### src/rtl/reg_window_ctrl_if.sv
// Signal bundle between the window controller, the control unit, the register file and the spill stack memory.
// master is the controller's view; slave is the surrounding datapath/memory view.
interface reg_window_ctrl_if #(
    parameter int ADDR_W = 16
);
    logic              call;
    logic              ret;
    logic              busy;
    logic              done;
    logic              call_err;
    logic              ret_err;
    logic [1:0]        windowOut;
    logic [1:0]        rf_rreg;
    logic [15:0]       rf_rdata;
    logic              rf_we;
    logic [15:0]       rf_wdata;
    logic              mem_req;
    logic              mem_we;
    logic [ADDR_W-1:0] mem_addr;
    logic [15:0]       mem_wdata;
    logic [15:0]       mem_rdata;
    logic              mem_ack;

    modport master (
        input  call, ret, rf_rdata, mem_rdata, mem_ack,
        output busy, done, call_err, ret_err, windowOut, rf_rreg,
               rf_we, rf_wdata, mem_req, mem_we, mem_addr, mem_wdata
    );

    modport slave (
        output call, ret, rf_rdata, mem_rdata, mem_ack,
        input  busy, done, call_err, ret_err, windowOut, rf_rreg,
               rf_we, rf_wdata, mem_req, mem_we, mem_addr, mem_wdata
    );
endinterface

### src/rtl/reg_window_ctrl.sv
// Register window pointer owner: CALL/RET moves, spilling/filling the oldest window's base register to a memory stack.
// Optional WINCTRL_STATS_EN adds saturating spill_total/fill_total counters.
module reg_window_ctrl #(
    parameter int                ADDR_W     = 16,
    parameter logic [ADDR_W-1:0] STACK_BASE = 16'h0F00,
    parameter int                MAX_SPILL  = 8,
    parameter int                RD_LAT     = 2
) (
    input  logic               clk,
    input  logic               rst,
    reg_window_ctrl_if.master  bus
`ifdef WINCTRL_STATS_EN
    ,
    output logic [15:0]        spill_total,
    output logic [15:0]        fill_total
`endif
);
    localparam int SPW = $clog2(MAX_SPILL + 1);
    localparam int CW  = $clog2(RD_LAT + 1);

    typedef enum logic [2:0] {IDLE, SP_RD, SP_WR, FL_RD, FL_SYNC, FL_WR} state_e;

    state_e            state_q, state_d;
    logic [1:0]        cur_q, cur_d;
    logic [2:0]        res_q, res_d;
    logic [SPW-1:0]    spill_q, spill_d;
    logic [ADDR_W-1:0] sp_q, sp_d;
    logic [CW-1:0]     lat_q, lat_d;
    logic [15:0]       data_q, data_d;
    logic [1:0]        win_q, win_d;
    logic              done_q, done_d;
    logic              cerr_q, cerr_d;
    logic              rerr_q, rerr_d;

    always_comb begin
        state_d = state_q;
        cur_d   = cur_q;
        res_d   = res_q;
        spill_d = spill_q;
        sp_d    = sp_q;
        lat_d   = lat_q;
        data_d  = data_q;
        done_d  = 1'b0;
        cerr_d  = cerr_q;
        rerr_d  = rerr_q;
        case (state_q)
            IDLE: begin
                if (bus.call) begin
                    if (res_q != 3'd4) begin
                        cur_d  = cur_q + 2'd1;
                        res_d  = res_q + 3'd1;
                        done_d = 1'b1;
                    end else if (spill_q == SPW'(MAX_SPILL)) begin
                        cerr_d = 1'b1;
                        done_d = 1'b1;
                    end else begin
                        lat_d   = '0;
                        state_d = SP_RD;
                    end
                end else if (bus.ret) begin
                    if (res_q != 3'd1) begin
                        cur_d  = cur_q - 2'd1;
                        res_d  = res_q - 3'd1;
                        done_d = 1'b1;
                    end else if (spill_q == '0) begin
                        rerr_d = 1'b1;
                        done_d = 1'b1;
                    end else begin
                        sp_d    = sp_q - ADDR_W'(1);
                        state_d = FL_RD;
                    end
                end
            end
            SP_RD: begin
                // The oldest window became visible on the edge into SP_RD; its data is valid RD_LAT edges later.
                if (lat_q == CW'(RD_LAT - 1)) begin
                    data_d  = bus.rf_rdata;
                    state_d = SP_WR;
                end else begin
                    lat_d = lat_q + CW'(1);
                end
            end
            SP_WR: begin
                if (bus.mem_ack) begin
                    sp_d    = sp_q + ADDR_W'(1);
                    spill_d = spill_q + SPW'(1);
                    cur_d   = cur_q + 2'd1;
                    done_d  = 1'b1;
                    state_d = IDLE;
                end
            end
            FL_RD: begin
                if (bus.mem_ack) begin
                    data_d  = bus.mem_rdata;
                    state_d = FL_SYNC;
                end
            end
            FL_SYNC: state_d = FL_WR;
            FL_WR: begin
                cur_d   = cur_q - 2'd1;
                spill_d = spill_q - SPW'(1);
                done_d  = 1'b1;
                state_d = IDLE;
            end
            default: state_d = IDLE;
        endcase
        // windowOut is registered, so it is derived from where the FSM is heading
        case (state_d)
            SP_RD:          win_d = cur_d + 2'd1;
            FL_SYNC, FL_WR: win_d = cur_d - 2'd1;
            default:        win_d = cur_d;
        endcase
    end

    always_ff @(posedge clk) begin
        if (rst) begin
            state_q <= IDLE;
            cur_q   <= '0;
            res_q   <= 3'd1;
            spill_q <= '0;
            sp_q    <= STACK_BASE;
            lat_q   <= '0;
            data_q  <= '0;
            win_q   <= '0;
            done_q  <= 1'b0;
            cerr_q  <= 1'b0;
            rerr_q  <= 1'b0;
        end else begin
            state_q <= state_d;
            cur_q   <= cur_d;
            res_q   <= res_d;
            spill_q <= spill_d;
            sp_q    <= sp_d;
            lat_q   <= lat_d;
            data_q  <= data_d;
            win_q   <= win_d;
            done_q  <= done_d;
            cerr_q  <= cerr_d;
            rerr_q  <= rerr_d;
        end
    end

    assign bus.busy      = (state_q != IDLE);
    assign bus.done      = done_q;
    assign bus.call_err  = cerr_q;
    assign bus.ret_err   = rerr_q;
    assign bus.windowOut = win_q;
    assign bus.rf_rreg   = 2'd0;
    assign bus.rf_we     = (state_q == FL_WR);
    assign bus.rf_wdata  = (state_q == FL_WR) ? data_q : 16'd0;
    assign bus.mem_req   = (state_q == SP_WR) || (state_q == FL_RD);
    assign bus.mem_we    = (state_q == SP_WR);
    assign bus.mem_addr  = sp_q;
    assign bus.mem_wdata = (state_q == SP_WR) ? data_q : 16'd0;

`ifdef WINCTRL_STATS_EN
    logic [15:0] spill_tot_q, fill_tot_q;

    always_ff @(posedge clk) begin
        if (rst) begin
            spill_tot_q <= 16'd0;
            fill_tot_q  <= 16'd0;
        end else begin
            if (state_q == SP_WR && bus.mem_ack && spill_tot_q != 16'hFFFF)
                spill_tot_q <= spill_tot_q + 16'd1;
            if (state_q == FL_WR && fill_tot_q != 16'hFFFF)
                fill_tot_q <= fill_tot_q + 16'd1;
        end
    end

    assign spill_total = spill_tot_q;
    assign fill_total  = fill_tot_q;
`endif
endmodule

### src/flat_wrapper.sv
// flat-port wrapper written by rule: the top's interface ports become plain ports
module reg_window_ctrl_flat 
#(
    parameter int                ADDR_W     = 16,
    parameter logic [ADDR_W-1:0] STACK_BASE = 16'h0F00,
    parameter int                MAX_SPILL  = 8,
    parameter int                RD_LAT     = 2
)
  (clk, rst, bus_call, bus_ret, bus_rf_rdata, bus_mem_rdata, bus_mem_ack, bus_busy, bus_done, bus_call_err, bus_ret_err, bus_windowOut, bus_rf_rreg, bus_rf_we, bus_rf_wdata, bus_mem_req, bus_mem_we, bus_mem_addr, bus_mem_wdata);
  reg_window_ctrl_if #(.ADDR_W(ADDR_W)) bus_i ();
  input  logic clk;
  input  logic rst;
  input wire logic [$bits(bus_i.call)-1:0] bus_call;
  input wire logic [$bits(bus_i.ret)-1:0] bus_ret;
  input wire logic [$bits(bus_i.rf_rdata)-1:0] bus_rf_rdata;
  input wire logic [$bits(bus_i.mem_rdata)-1:0] bus_mem_rdata;
  input wire logic [$bits(bus_i.mem_ack)-1:0] bus_mem_ack;
  output wire logic [$bits(bus_i.busy)-1:0] bus_busy;
  output wire logic [$bits(bus_i.done)-1:0] bus_done;
  output wire logic [$bits(bus_i.call_err)-1:0] bus_call_err;
  output wire logic [$bits(bus_i.ret_err)-1:0] bus_ret_err;
  output wire logic [$bits(bus_i.windowOut)-1:0] bus_windowOut;
  output wire logic [$bits(bus_i.rf_rreg)-1:0] bus_rf_rreg;
  output wire logic [$bits(bus_i.rf_we)-1:0] bus_rf_we;
  output wire logic [$bits(bus_i.rf_wdata)-1:0] bus_rf_wdata;
  output wire logic [$bits(bus_i.mem_req)-1:0] bus_mem_req;
  output wire logic [$bits(bus_i.mem_we)-1:0] bus_mem_we;
  output wire logic [$bits(bus_i.mem_addr)-1:0] bus_mem_addr;
  output wire logic [$bits(bus_i.mem_wdata)-1:0] bus_mem_wdata;
  assign bus_i.call = bus_call;
  assign bus_i.ret = bus_ret;
  assign bus_i.rf_rdata = bus_rf_rdata;
  assign bus_i.mem_rdata = bus_mem_rdata;
  assign bus_i.mem_ack = bus_mem_ack;
  assign bus_busy = bus_i.busy;
  assign bus_done = bus_i.done;
  assign bus_call_err = bus_i.call_err;
  assign bus_ret_err = bus_i.ret_err;
  assign bus_windowOut = bus_i.windowOut;
  assign bus_rf_rreg = bus_i.rf_rreg;
  assign bus_rf_we = bus_i.rf_we;
  assign bus_rf_wdata = bus_i.rf_wdata;
  assign bus_mem_req = bus_i.mem_req;
  assign bus_mem_we = bus_i.mem_we;
  assign bus_mem_addr = bus_i.mem_addr;
  assign bus_mem_wdata = bus_i.mem_wdata;
  reg_window_ctrl #(.ADDR_W(ADDR_W), .STACK_BASE(STACK_BASE), .MAX_SPILL(MAX_SPILL), .RD_LAT(RD_LAT)) u_core (.clk(clk), .rst(rst), .bus(bus_i));
endmodule
### config.mk
export PLATFORM = ihp-sg13g2
export DESIGN_NAME = reg_window_ctrl_flat
export DESIGN_NICKNAME = d
export VERILOG_FILES = /design/src/rtl/reg_window_ctrl_if.sv /design/src/rtl/reg_window_ctrl.sv /design/src/flat_wrapper.sv
export SDC_FILE = /design/constraint.sdc
export NUM_CORES = 1
export LEC_CHECK = 0
export BUFFER_PORTS_ARGS = -buffer_cell sg13g2_buf_2
export CELL_PAD_IN_SITES_DETAIL_PLACEMENT = 0
export CELL_PAD_IN_SITES_GLOBAL_PLACEMENT = 2
export CORE_MARGIN = 25
export CORE_UTILIZATION = 34
export CTS_CLUSTER_DIAMETER = 80
export DETAILED_ROUTE_END_ITERATION = 10
export PLACE_DENSITY_LB_ADDON = 0.1
export SYNTH_ARGS = -nofsm -noshare
export SYNTH_HDL_FRONTEND = slang
export SYNTH_SLANG_ARGS = --single-unit
### constraint.sdc
create_clock -name clk -period 2.1 [get_ports clk]
set_clock_uncertainty 0.05 [all_clocks]
set_input_delay 0.105 -clock clk [delete_from_list [all_inputs] [get_ports clk]]
set_output_delay 0.105 -clock clk [all_outputs]
set_load 0.01 [all_outputs]
==> metrics.md, run 1 <==
| Metric | Value |
|---|---|
| Detail Route Antenna Nets | 0 |
| Area share of the largest cell type after synthesis | between 40% and 50% |
| WP buf/inv | 7 |
| Post-Synthesis Cells | 411 |
| DRC viols | 0 |
| Worst setup margin | 0.308 ns |
| Post-Syn Area | 6120 µm² |
| Setup-failing EPs final | 0 |
| Cell Chain, Critical Path | buf_1, inv_1, nand2_2, inv_8, buf_1, buf_1, buf_1, and2_1, buf_2 |
| Post-CTS setup buffers | 0 |
| DRT Pass-1 Iters | 4 |
| Synth-to-layout area growth | 20.5% |
| Max-fanout violation count | 0 |
| Yosys reg bits | 51 |
| HP Class | input pin to flip-flop |
| Worst slack, placed | 0.460 ns |
| Share of cells above drive strength 1 | 20.2% |
| Vias in the first global route | 3,254 |
| P_leak | 666 nW |
| Grt ovf | 0 |
| Slew headroom | 86.6% |
| RSZ-0062 raised after global routing | no |
| Routability cong. | 0.500 |
| I/O Buffers | 93 |
| CP Max Fanout | 8 |
| Clock Latency Late Sink | 0.24 ns |
| Gate power share | 12.9% |
| Slowest Stage Delay on Critical Path | 0.21 ns |
| Root buffer cell | buf_4 |
| CTS H-tree lvls | 3 |
| # rows | 35 |
| CP Capture Type | output port |
| Crit path max-delay family | buffers and inverters |
| Synthesized area per cell | 14.9 µm² |
| Distinct cells, synth | 39 |
| CTS clk-pin slew, worst paths | roughly 0.050 ns |
| CTS tree | done |
| Worst Tran Pin Value | 0.336 ns |
| Final Hold Viols | 0 |
| Wirelength per Cell | 25.6 µm |
| CTS resizes | 0 |
| Cell type with the largest total area after synthesis | dfrbpq_1 |
| Layout Nets | between 500 and 600 |
| Slew Viols, Final | 0 |
| CP startpoint kind | flip-flop |
| DR vias | between 3,000 and 4,000 |
| Pwr Density | 280 nW/µm² |
| Most frequent CP cell | buf_1 |
| Hold buffers post-CTS | 0 |
| CTS Buffer Depth | 2 |
| IR drop worst, VDD | 3.54 mV |
| Top_reg_cell synth | dfrbpq_1 |
| Clock share of power | 19.1% |
| Boundary pin count | 96 |
| CTS Buf Count | 9 |
| Worst Setup SP | u_core.state_q[0] |
| Hpwl dp | approximately 12,000 µm |
| HP Start | rst |
| Die height | 184 µm |
| Yosys warnings | 1 |
| CORE AREA | 17,700 µm² |
| Sequential-to-total area share from yosys stat | between 40% and 50% |
| Reg-to-reg startpoint | u_core.state_q[0] |
| Die area | 33,900 µm² |
| Post-Route WL | 14,400 µm |
| Top cells by area, synth | dfrbpq_1 41%, nor2_1 9.1%, mux2_1 7.4%, and2_1 5.3%, nor3_1 3.6% |
| Ant diodes | 0 |
| Largest net degree at the start of global routing | 9 |
| Flop pwr share | 68.0% |
| Most frequent cells in the layout | 94 x buf_2, 77 x nor2_1, 51 x dfrbpq_1, 51 x tiehi, 36 x and2_1 |
| Crit path DAT | 1.64 ns |
| Number of vias per cell | 5.45 |
| Net Sw Frac | 19.5% |
| First-pass GRT wire length | roughly 23,000 µm |
| Setup_tns | 0 ns |
| Worst endpoint required time | 1.95 ns |
| Reg2Reg Setup Slack | 0.39 ns |
| Initial antenna violation count | 0 |
| Commonest non-fill, non-tap cell in the layout | buf_2 |
| Tot GR Track Use | 5.90% |
| CTS Sinks | between 50 and 60 |
| Crit path time final | 1.79 ns |
| Tap cells | 0 |
| Slowest CP cell | dfrbpq_1 |
| P_sw | 0.403 mW |
| Die W | 184 µm |
| Int Power | about 1.7 mW |
| Initial Util | 34.7% |
| WS Path Type | flip-flop to output port |
| FMAX | ~560 MHz |
| DR iter-0 viols | 181 |
| Status | complete, no violations |
| Final period util | 85.3% |
| Max cap viols | 0 |
[per-layer routing]
metal / wire, µm / track usage [%]
Metal3: 6090 / 9.05
Metal4: 119 / 0
Metal2: 8180 / 15.2
Metal5: 0 / 0
[final cells by class]
type | count | area [µm²]
clock inverter | 5 | 27.2
fill | 1156 | 10300
tie | 53 | 385
timing repair buffer | 119 | 1030
sequential | 51 | 2500
multi-input combinational | 313 | 3210
inverter | 13 | 88.9
clock buffer | 9 | 131
[worst register-to-register path, delay by kind of cell (launching register included)]
| family | cells | stage delay, ns |
|---|---|---|
| AOI/OAI and AO/OA | 1 | 0.17 |
| and+or+nand+nor | 3 | 0.33 |
| muxes | 1 | 0.21 |
| xor gates and xnor gates | 1 | 0.10 |
| DFF | 1 | 0.23 |
| buffers and inverters | 3 | 0.50 |
[flip-flops by register name, indices dropped and copies added, names as in the netlist]
name / flops
u_core.bus.windowOut: 2
u_core.spill_q: 4
u_core.bus.ret_err: 1
u_core.bus.mem_addr: 16
u_core.cur_q: 2
u_core.res_q: 3
u_core.lat_q: 2
u_core.bus.done: 1
u_core.data_q: 16
u_core.state_q: 3
u_core.bus.call_err: 1
[power by group through the flow]
stage	logic (mW)	registers (mW)	clock network, mW
CTS	0.271	1.41	0.421
detailed placement	0.270	1.43	0
global route	0.305	1.41	0.462
finish	0.268	1.41	0.394
floorplan	0.199	1.41	0
global placement	0.272	1.43	0
[metrics by stage]
stage	util, %	power (mW)	area [µm²]	hold WS [ns]	cells
5_1_grt	41.8	2.18	7380	0.00131	563
6_report	41.8	2.07	7380	0.0180	563
2_1_floorplan	-	1.61	6490	0.212	462
3_3_place_gp	40.9	1.70	7220	0.223	549
3_5_place_dp	40.9	1.70	7220	0.227	549
4_1_cts	41.8	2.10	7380	0.0116	563
[cells by family after synthesis]
| group | count (synthesis) | share of synthesized area [%] |
|---|---|---|
| xor+xnor | 26 | 6.17 |
| other cells | 2 | 0.237 |
| flops | 51 | 40.8 |
| buf+inv | 45 | 6.49 |
| simple gates | 215 | 31.2 |
| mux | 25 | 7.41 |
| compound gates | 47 | 7.67 |
[synth_stat cells, drive strengths merged (2+ instances only)]
master	count
nor2	79
dfrbpq	51
and2	36
buf	32
nor3	27
mux2	25
a21oi	19
nand2	18
xnor2	14
inv	13
nand2b	13
o21ai	13
xor2	12
nor2b	11
a22oi	8
and3	6
nand3	6
a21o	5
nand4	4
nor4	4
or3	4
and4	3
a221oi	2
or4	2
[final timing paths]
| path | endpoint | cells past startpoint |
|---|---|---|
| worst min-delay path | u_core.spill_q[2] | 2 |
| worst max-delay path | bus_mem_wdata[14] | 9 |
| worst min register to register | u_core.bus.call_err | 2 |
| worst max register to register | u_core.bus.mem_addr[13] | 9 |
Note: power is estimated with default switching activity, not from simulation.
==> run 2, diff against run 1 <==
--- a/config.mk
+++ b/config.mk
@@ -5,11 +5,12 @@
 export SDC_FILE = /design/constraint.sdc
 export NUM_CORES = 1
 export LEC_CHECK = 0
+export ABC_AREA = 1
 export BUFFER_PORTS_ARGS = -buffer_cell sg13g2_buf_2
 export CELL_PAD_IN_SITES_DETAIL_PLACEMENT = 0
 export CELL_PAD_IN_SITES_GLOBAL_PLACEMENT = 2
 export CORE_MARGIN = 25
-export CORE_UTILIZATION = 34
+export CORE_UTILIZATION = 29
 export CTS_CLUSTER_DIAMETER = 80
 export DETAILED_ROUTE_END_ITERATION = 10
 export PLACE_DENSITY_LB_ADDON = 0.1
==> constraint.sdc (replaced) <==
create_clock -name clk -period 1.5 [get_ports clk]
set_clock_uncertainty 0.05 [all_clocks]
set_input_delay 0.075 -clock clk [delete_from_list [all_inputs] [get_ports clk]]
set_output_delay 0.075 -clock clk [all_outputs]
set_load 0.01 [all_outputs]
==> run 2 against run 1 <==
Via count increased by 12%. Flip-flop and latch count did not move. The run now ends with negative setup slack unresolved. Largest power group unchanged. Largest cell class unchanged. Cell count up 22%.
==> metrics.md, run 2 <==
| Metric | Value |
|---|---|
| Status | finished, violations left |
| Failing checks | negative setup slack |
| Post-Route WL | ~15,000 µm |
| FMAX | between 600 and 700 MHz |
| Number of vias per cell | 5.01 |
| Area share of the largest cell type after synthesis | 41.1% |
| Tot GR Track Use | 5.36% |
| DRC viols | 0 |
| Final period util | 106% |
| # fillers | 1,363 |
| Sequential-to-total area share from yosys stat | 41.1% |
| Post-Synthesis Cells | 467 |
| Initial Util | 30.2% |
| CP Capture Type | flip-flop |
| Commonest non-fill, non-tap cell in the layout | buf_2 |
| DR vias | between 3,000 and 4,000 |
| Most frequent cells in the layout | 99 x buf_2, 67 x a21oi_1, 67 x buf_1 |
| CTS Buffer Depth | 2 |
| Worst Tran Pin Value | 0.249 ns |
| CTS tree | done |
| Die W | about 190 µm |
| WS Path Type | flip-flop to flip-flop |
| Cell type with the largest total area after synthesis | dfrbpq_1 |
| Post-Syn Area | 6080 µm² |
| Crit path time final | 1.59 ns |
| Worst setup margin | -0.0881 ns |
| Slew headroom | ~90% |
| CTS clk-pin slew, worst paths | 0.03 ns |
| Flop pwr share | 58.7% |
| Clock Latency Late Sink | 0.17 ns |
| HP Class | input pin to flip-flop |
| Clock share of power | 23.7% |
| Synth top cells by count | 68 x a21oi_1, 60 x inv_1, 59 x o21ai_1, 57 x nor2_1, 51 x dfrbpq_1 |
| Pwr Density | 423 nW/µm² |
| Slew Viols, Final | 0 |
| I/O Buffers | 93 |
| CP startpoint kind | flip-flop |
| Synthesized area per cell | between 10 and 15 µm² |
| Die height | 195 µm |
| Top_reg_cell synth | dfrbpq_1 |
| Vias in the first global route | 3,647 |
| # rows | 37 |
| Share of cells above drive strength 1 | 23.1% |
| P_leak | 775 nW |
| CTS Sinks | 51 |
| Detail Route Antenna Nets | 0 |
| Boundary pin count | 96 |
| Max cap viols | 0 |
| First-pass GRT wire length | 23,500 µm |
| IR drop worst, VDD | roughly 6 mV |
| CP Max Fanout | 6 |
| DRT Pass-1 Iters | 4 |
| Net Sw Frac | 21.8% |
| Hold buffers post-CTS | 0 |
| Setup-failing EPs final | 5 |
| Hpwl dp | between 10,000 and 15,000 µm |
| P_sw | ~0.75 mW |
| Gate power share | between 15 and 20% |
| Yosys reg bits | 51 |
| Ant diodes | 0 |
| CORE AREA | 20,100 µm² |
| Layout Nets | 719 |
| Final Hold Viols | 0 |
| Worst slack, placed | -0.0483 ns |
| Count leader, synth | a21oi_1 |
| Tap cells | 0 |
| Distinct cells, synth | 28 |
| Max-fanout violation count | 0 |
| Routability cong. | 0.558 |
| Worst endpoint required time | approximately 1.5 ns |
| CTS H-tree lvls | 3 |
| CTS Buf Count | 9 |
| Setup_tns | -0.184 ns |
| Yosys warnings | 1 |
| Largest net degree at the start of global routing | 9 |
| Top cells by area, synth | dfrbpq_1 41%, a21oi_1 10%, o21ai_1 8.8%, nor2_1 6.8%, xnor2_1 5.5% |
| RSZ-0062 raised after global routing | yes |
| Synth-to-layout area growth | 33.8% |
| Wirelength per Cell | 22.1 µm |
| DR iter-0 viols | ~120 |
| Root buffer cell | buf_8 |
| Layout Utilization | 40.4% |
| Crit path DAT | 1.60 ns |
| Grt ovf | 0 |
| Initial antenna violation count | 0 |
| Int Power | ~2.7 mW |
| Die area | 37,900 µm² |
## run 2: cell types whose count changed in the layout (fill, tap and decap cells not counted), moves of 23 or more
cell | previous run | this run
o21ai_1 | 13 | 59
buf_1 | 25 | 67
nor2_1 | 77 | 54
a21oi_1 | 19 | 67
and2_1 | 36 | 2
mux2_1 | 25 | 0
inv_1 | 16 | 64
## run 2: cell families (layout without fill, tap and decap cells)
logic type	after synthesis	count (layout)	share of synthesized area [%]
AND/OR/NAND/NOR	169	169	23.3
AO/OA/AOI/OAI	133	133	20.2
buffers and inverters	86	253	8.96
flip-flops	51	51	41.1
XOR/XNOR	26	26	6.21
other	2	53	0.239
## run 2: final timing paths
path	startpoint	end	slack, ns	cells after the start
worst max-delay path	u_core.state_q[2]	u_core.bus.mem_addr[14]	-0.09	17
worst min-delay path	bus_rf_rdata[12]	u_core.data_q[12]	0.06	3
worst max register to register	u_core.state_q[2]	u_core.bus.mem_addr[14]	-0.09	17
worst min register to register	u_core.bus.call_err	u_core.bus.call_err	0.24	2
## run 2: repair_timing
| action | CTS | global route |
|---|---|---|
| resized for setup | 6 | 20 |
| endpoints found under the setup margin | 14 | 41 |
| setup buffers | 6 | 6 |
| pin swaps | 1 | 11 |
| gates cloned | 0 | 0 |
## run 2: layout make-up
class / instances / area (µm²) / share of cell area (%)
multi-input combinational: 328 / 3070 / 37.7
timing repair buffer: 177 / 1590 / 19.5
clock inverter: 5 / 27.2 / 0.335
sequential: 51 / 2500 / 30.8
clock buffer: 9 / 212 / 2.61
inverter: 62 / 347 / 4.26
tie: 53 / 385 / 4.73
## run 2: metrics by stage
stage	hold slack [ns]	cells	area [µm²]	total power, mW
global route	0.0613	685	8130	3.61
global placement	0.236	661	7730	2.62
finish	0.0637	685	8130	3.44
floorplan	0.167	518	6450	2.40
CTS	0.0561	681	8030	3.47
detailed placement	0.239	661	7730	2.62
## run 2: power by group through the flow
| stage | Combinational [mW] | Sequential, mW | Clock [mW] |
|---|---|---|---|
| floorplan | 0.369 | 2.03 | 0 |
| global placement | 0.585 | 2.03 | 0 |
| detailed placement | 0.587 | 2.04 | 0 |
| CTS | 0.599 | 2.02 | 0.853 |
| global route | 0.692 | 2.03 | 0.893 |
| finish | 0.607 | 2.02 | 0.813 |
## run 2: metal layers
layer	vias up	routed length [µm]	track usage [%]	part of all wire (%)
Metal1	1921	-	-	-
Metal2	1506	7280	11.5	48
Metal3	8	7830	10.0	52
Metal4	0	19	0	0.13
Metal5	-	0	0	0
## run 2: critical path, stage by stage, from the launching register on
cell and delay [ns]:
dfrbpq_2 0.19, nor2_2 0.10, nand2_2 0.13, buf_1 0.10, nand2_2 0.04, nand2_2 0.05
inv_2 0.03, nand3_1 0.08, nand2_2 0.04, nand3_1 0.09, nand2_2 0.05, nand3_1 0.08
nand2_2 0.06, nand4_1 0.15, nand3_1 0.10, nand2_2 0.06, nor2_2 0.06, nor2_2 0.03
==> run 3, diff against run 2 <==
--- a/config.mk
+++ b/config.mk
@@ -6,7 +6,7 @@
 export NUM_CORES = 1
 export LEC_CHECK = 0
 export ABC_AREA = 1
-export BUFFER_PORTS_ARGS = -buffer_cell sg13g2_buf_2
+export BUFFER_PORTS_ARGS = -buffer_cell sg13g2_buf_4
 export CELL_PAD_IN_SITES_DETAIL_PLACEMENT = 0
 export CELL_PAD_IN_SITES_GLOBAL_PLACEMENT = 2
 export CORE_MARGIN = 25
==> run 3 against run 2 <==
The flow still finishes with violations (negative setup slack). Count of clock-buffer cells in the layout unchanged. Critical endpoint is now u_core.bus.mem_addr[15]. Critical path type unchanged. Core utilization increased by 2.8 points. Clock power about the same. Cell count increased by 1.8%.
==> metrics.md, run 3 (same netlist as run 2, synthesis figures left out) <==
| Metric | Value |
|---|---|
| Status | finished, violations left |
| Failing checks | negative setup slack |
| Layout Nets | 731 |
| P_leak | 755 nW |
| DRC viols | 0 |
| Reg2Reg Setup Slack | -0.04 ns |
| CP Capture Type | flip-flop |
| IR drop worst, VDD | 5.34 mV |
| CTS Sinks | 51 |
| Reg-to-reg startpoint | u_core.state_q[0] |
| Hold depth | 3 |
| Max cap viols | 0 |
| Max-fanout violation count | 0 |
| Root buffer cell | buf_8 |
| Final period util | 102% |
| Clock Latency Late Sink | 0.18 ns |
| FMAX | 651 MHz |
| Share of cells above drive strength 1 | a little under a quarter |
| Setup-failing EPs final | 4 |
| CORE AREA | 20,100 µm² |
| Die area | between 30,000 and 40,000 µm² |
| Worst endpoint required time | 1.51 ns |
| CTS clk-pin slew, worst paths | 0.03 ns |
| Post-Route WL | 15,100 µm |
| Initial Util | between 30% and 40% |
| Wirelength per Cell | ~22 µm |
| Die height | 195 µm |
| Most frequent CP cell | nand2_1 |
| Crit path time final | 1.54 ns |
| Tap cells | 0 |
| HP Class | input pin to flip-flop |
| Synth-to-layout area growth | 43.3% |
| Hpwl dp | between 10,000 and 15,000 µm |
| Final Hold Viols | 0 |
| Routability cong. | 0.565 |
| Commonest non-fill, non-tap cell in the layout | buf_4 |
| Worst hold slack | 0.0611 ns |
| Vias in the first global route | 3,694 |
| Initial antenna violation count | 0 |
| Number of vias per cell | just under 5 |
| Slew headroom | 91.3% |
| CTS Buffer Depth | 2 |
| Worst Setup SP | u_core.state_q[0] |
| Crit path DAT | 1.55 ns |
| Worst setup margin | -0.0366 ns |
| Ant diodes | 0 |
| # fillers | roughly 1,300 |
| HP Start | bus_rf_rdata[11] |
| Hold path endpoint | u_core.data_q[11] |
| DRT Pass-1 Iters | 4 |
| Total design power | about 3.5 mW |
| CTS Buf Count | 9 |
| Setup_tns | -0.0977 ns |
| CTS tree | done |
| Slew Viols, Final | 0 |
| Detail Route Antenna Nets | 0 |
| WS Path Type | flip-flop to flip-flop |
| Worst r2r dst | u_core.bus.mem_addr[15] |
| Layout Utilization | between 40% and 50% |
| Pwr Density | 400 nW/µm² |
| Worst Tran Pin Value | 0.218 ns |
| Tot GR Track Use | around 5.4% |
| DR vias | 3,409 |
| Grt ovf | 0 |
| FF-to-FF path depth | 13 |
| Slowest CP cell | dfrbpq_2 |
| RSZ-0062 raised after global routing | yes |
| Most frequent cells in the layout | 98 x buf_4, 74 x buf_1, 68 x a21oi_1 |
| # rows | 37 |
| Largest net degree at the start of global routing | 9 |
| I/O Buffers | 93 |
| CP startpoint kind | flip-flop |
| First-pass GRT wire length | approximately 24,000 µm |
| Slowest Stage Delay on Critical Path | 0.19 ns |
| CP Max Fanout | 8 |
| Boundary pin count | 96 |
| DR iter-0 viols | approximately 130 |
| Cell Chain, Critical Path | nor2_2, nand2_2, buf_2, buf_8, buf_1, xnor2_1, inv_1, nor2_1, nand4_1, nand2_1, nand2_1, nand2_1, a21oi_2 |
| Die W | 195 µm |
| CTS H-tree lvls | 3 |
==> run 3: power by group <==
group / internal, mW / total, mW / switching (mW)
registers: 1.97 / 2.02 / 0.0495
clock network: 0.452 / 0.811 / 0.358
logic: 0.309 / 0.655 / 0.346
==> run 3: metal layers <==
layer | wire [µm] | track usage, % | share of wire [%] | vias to the layer above
Metal5 | 0 | 0 | 0 | -
Metal4 | 73 | 0 | 0.48 | 0
Metal3 | 7760 | 10.2 | 51 | 6
Metal2 | 7260 | 11.6 | 48 | 1454
Metal1 | - | - | - | 1949
==> run 3: timing repair <==
| item | CTS | global route |
|---|---|---|
| endpoints found under the setup margin | 14 | 50 |
| setup buffers | 6 | 6 |
| hold buffers | 0 | 0 |
| pin swaps | 2 | 8 |
| resized for setup | 5 | 25 |
==> run 3: worst max-delay path by stage <==
| stage | endpoint | slack, ns |
|---|---|---|
| after global routing | u_core.bus.mem_addr[12] | -0.20 |
| after CTS | u_core.bus.mem_addr[12] | -0.04 |
| final | u_core.bus.mem_addr[15] | -0.04 |
| after detailed placement | u_core.bus.mem_addr[13] | -0.05 |
| after floorplan | u_core.bus.mem_addr[12] | 0.02 |
| after global placement | u_core.bus.mem_addr[13] | -0.001 |
==> run 3: area by class of cell <==
type	instances	area (µm²)	area share (%)
Multi-Input combinational cell	328	3080	35.3
Timing Repair Buffer	189	2160	24.8
Tie cell	53	385	4.42
Inverter	62	347	3.98
Sequential cell	51	2500	28.8
Clock buffer	9	212	2.44
Clock inverter	5	27.2	0.313
==> run 3: worst max-delay path, delay by kind of cell (launching register included) <==
| kind | cells | cell delay (ns) |
|---|---|---|
| AOI/OAI and AO/OA | 1 | 0.05 |
| xor gates and xnor gates | 1 | 0.13 |
| buffers and inverters | 4 | 0.44 |
| DFF | 1 | 0.19 |
| and+or+nand+nor | 7 | 0.58 |
==> run 3: metrics by stage <==
stage,instance area [µm²],instances,worst slack [ns]
global placement,8310,674,-0.00142
CTS,8610,694,-0.0363
global route,8710,697,-0.196
detailed placement,8310,674,-0.0477
floorplan,6450,518,0.0223
finish,8710,697,-0.0366
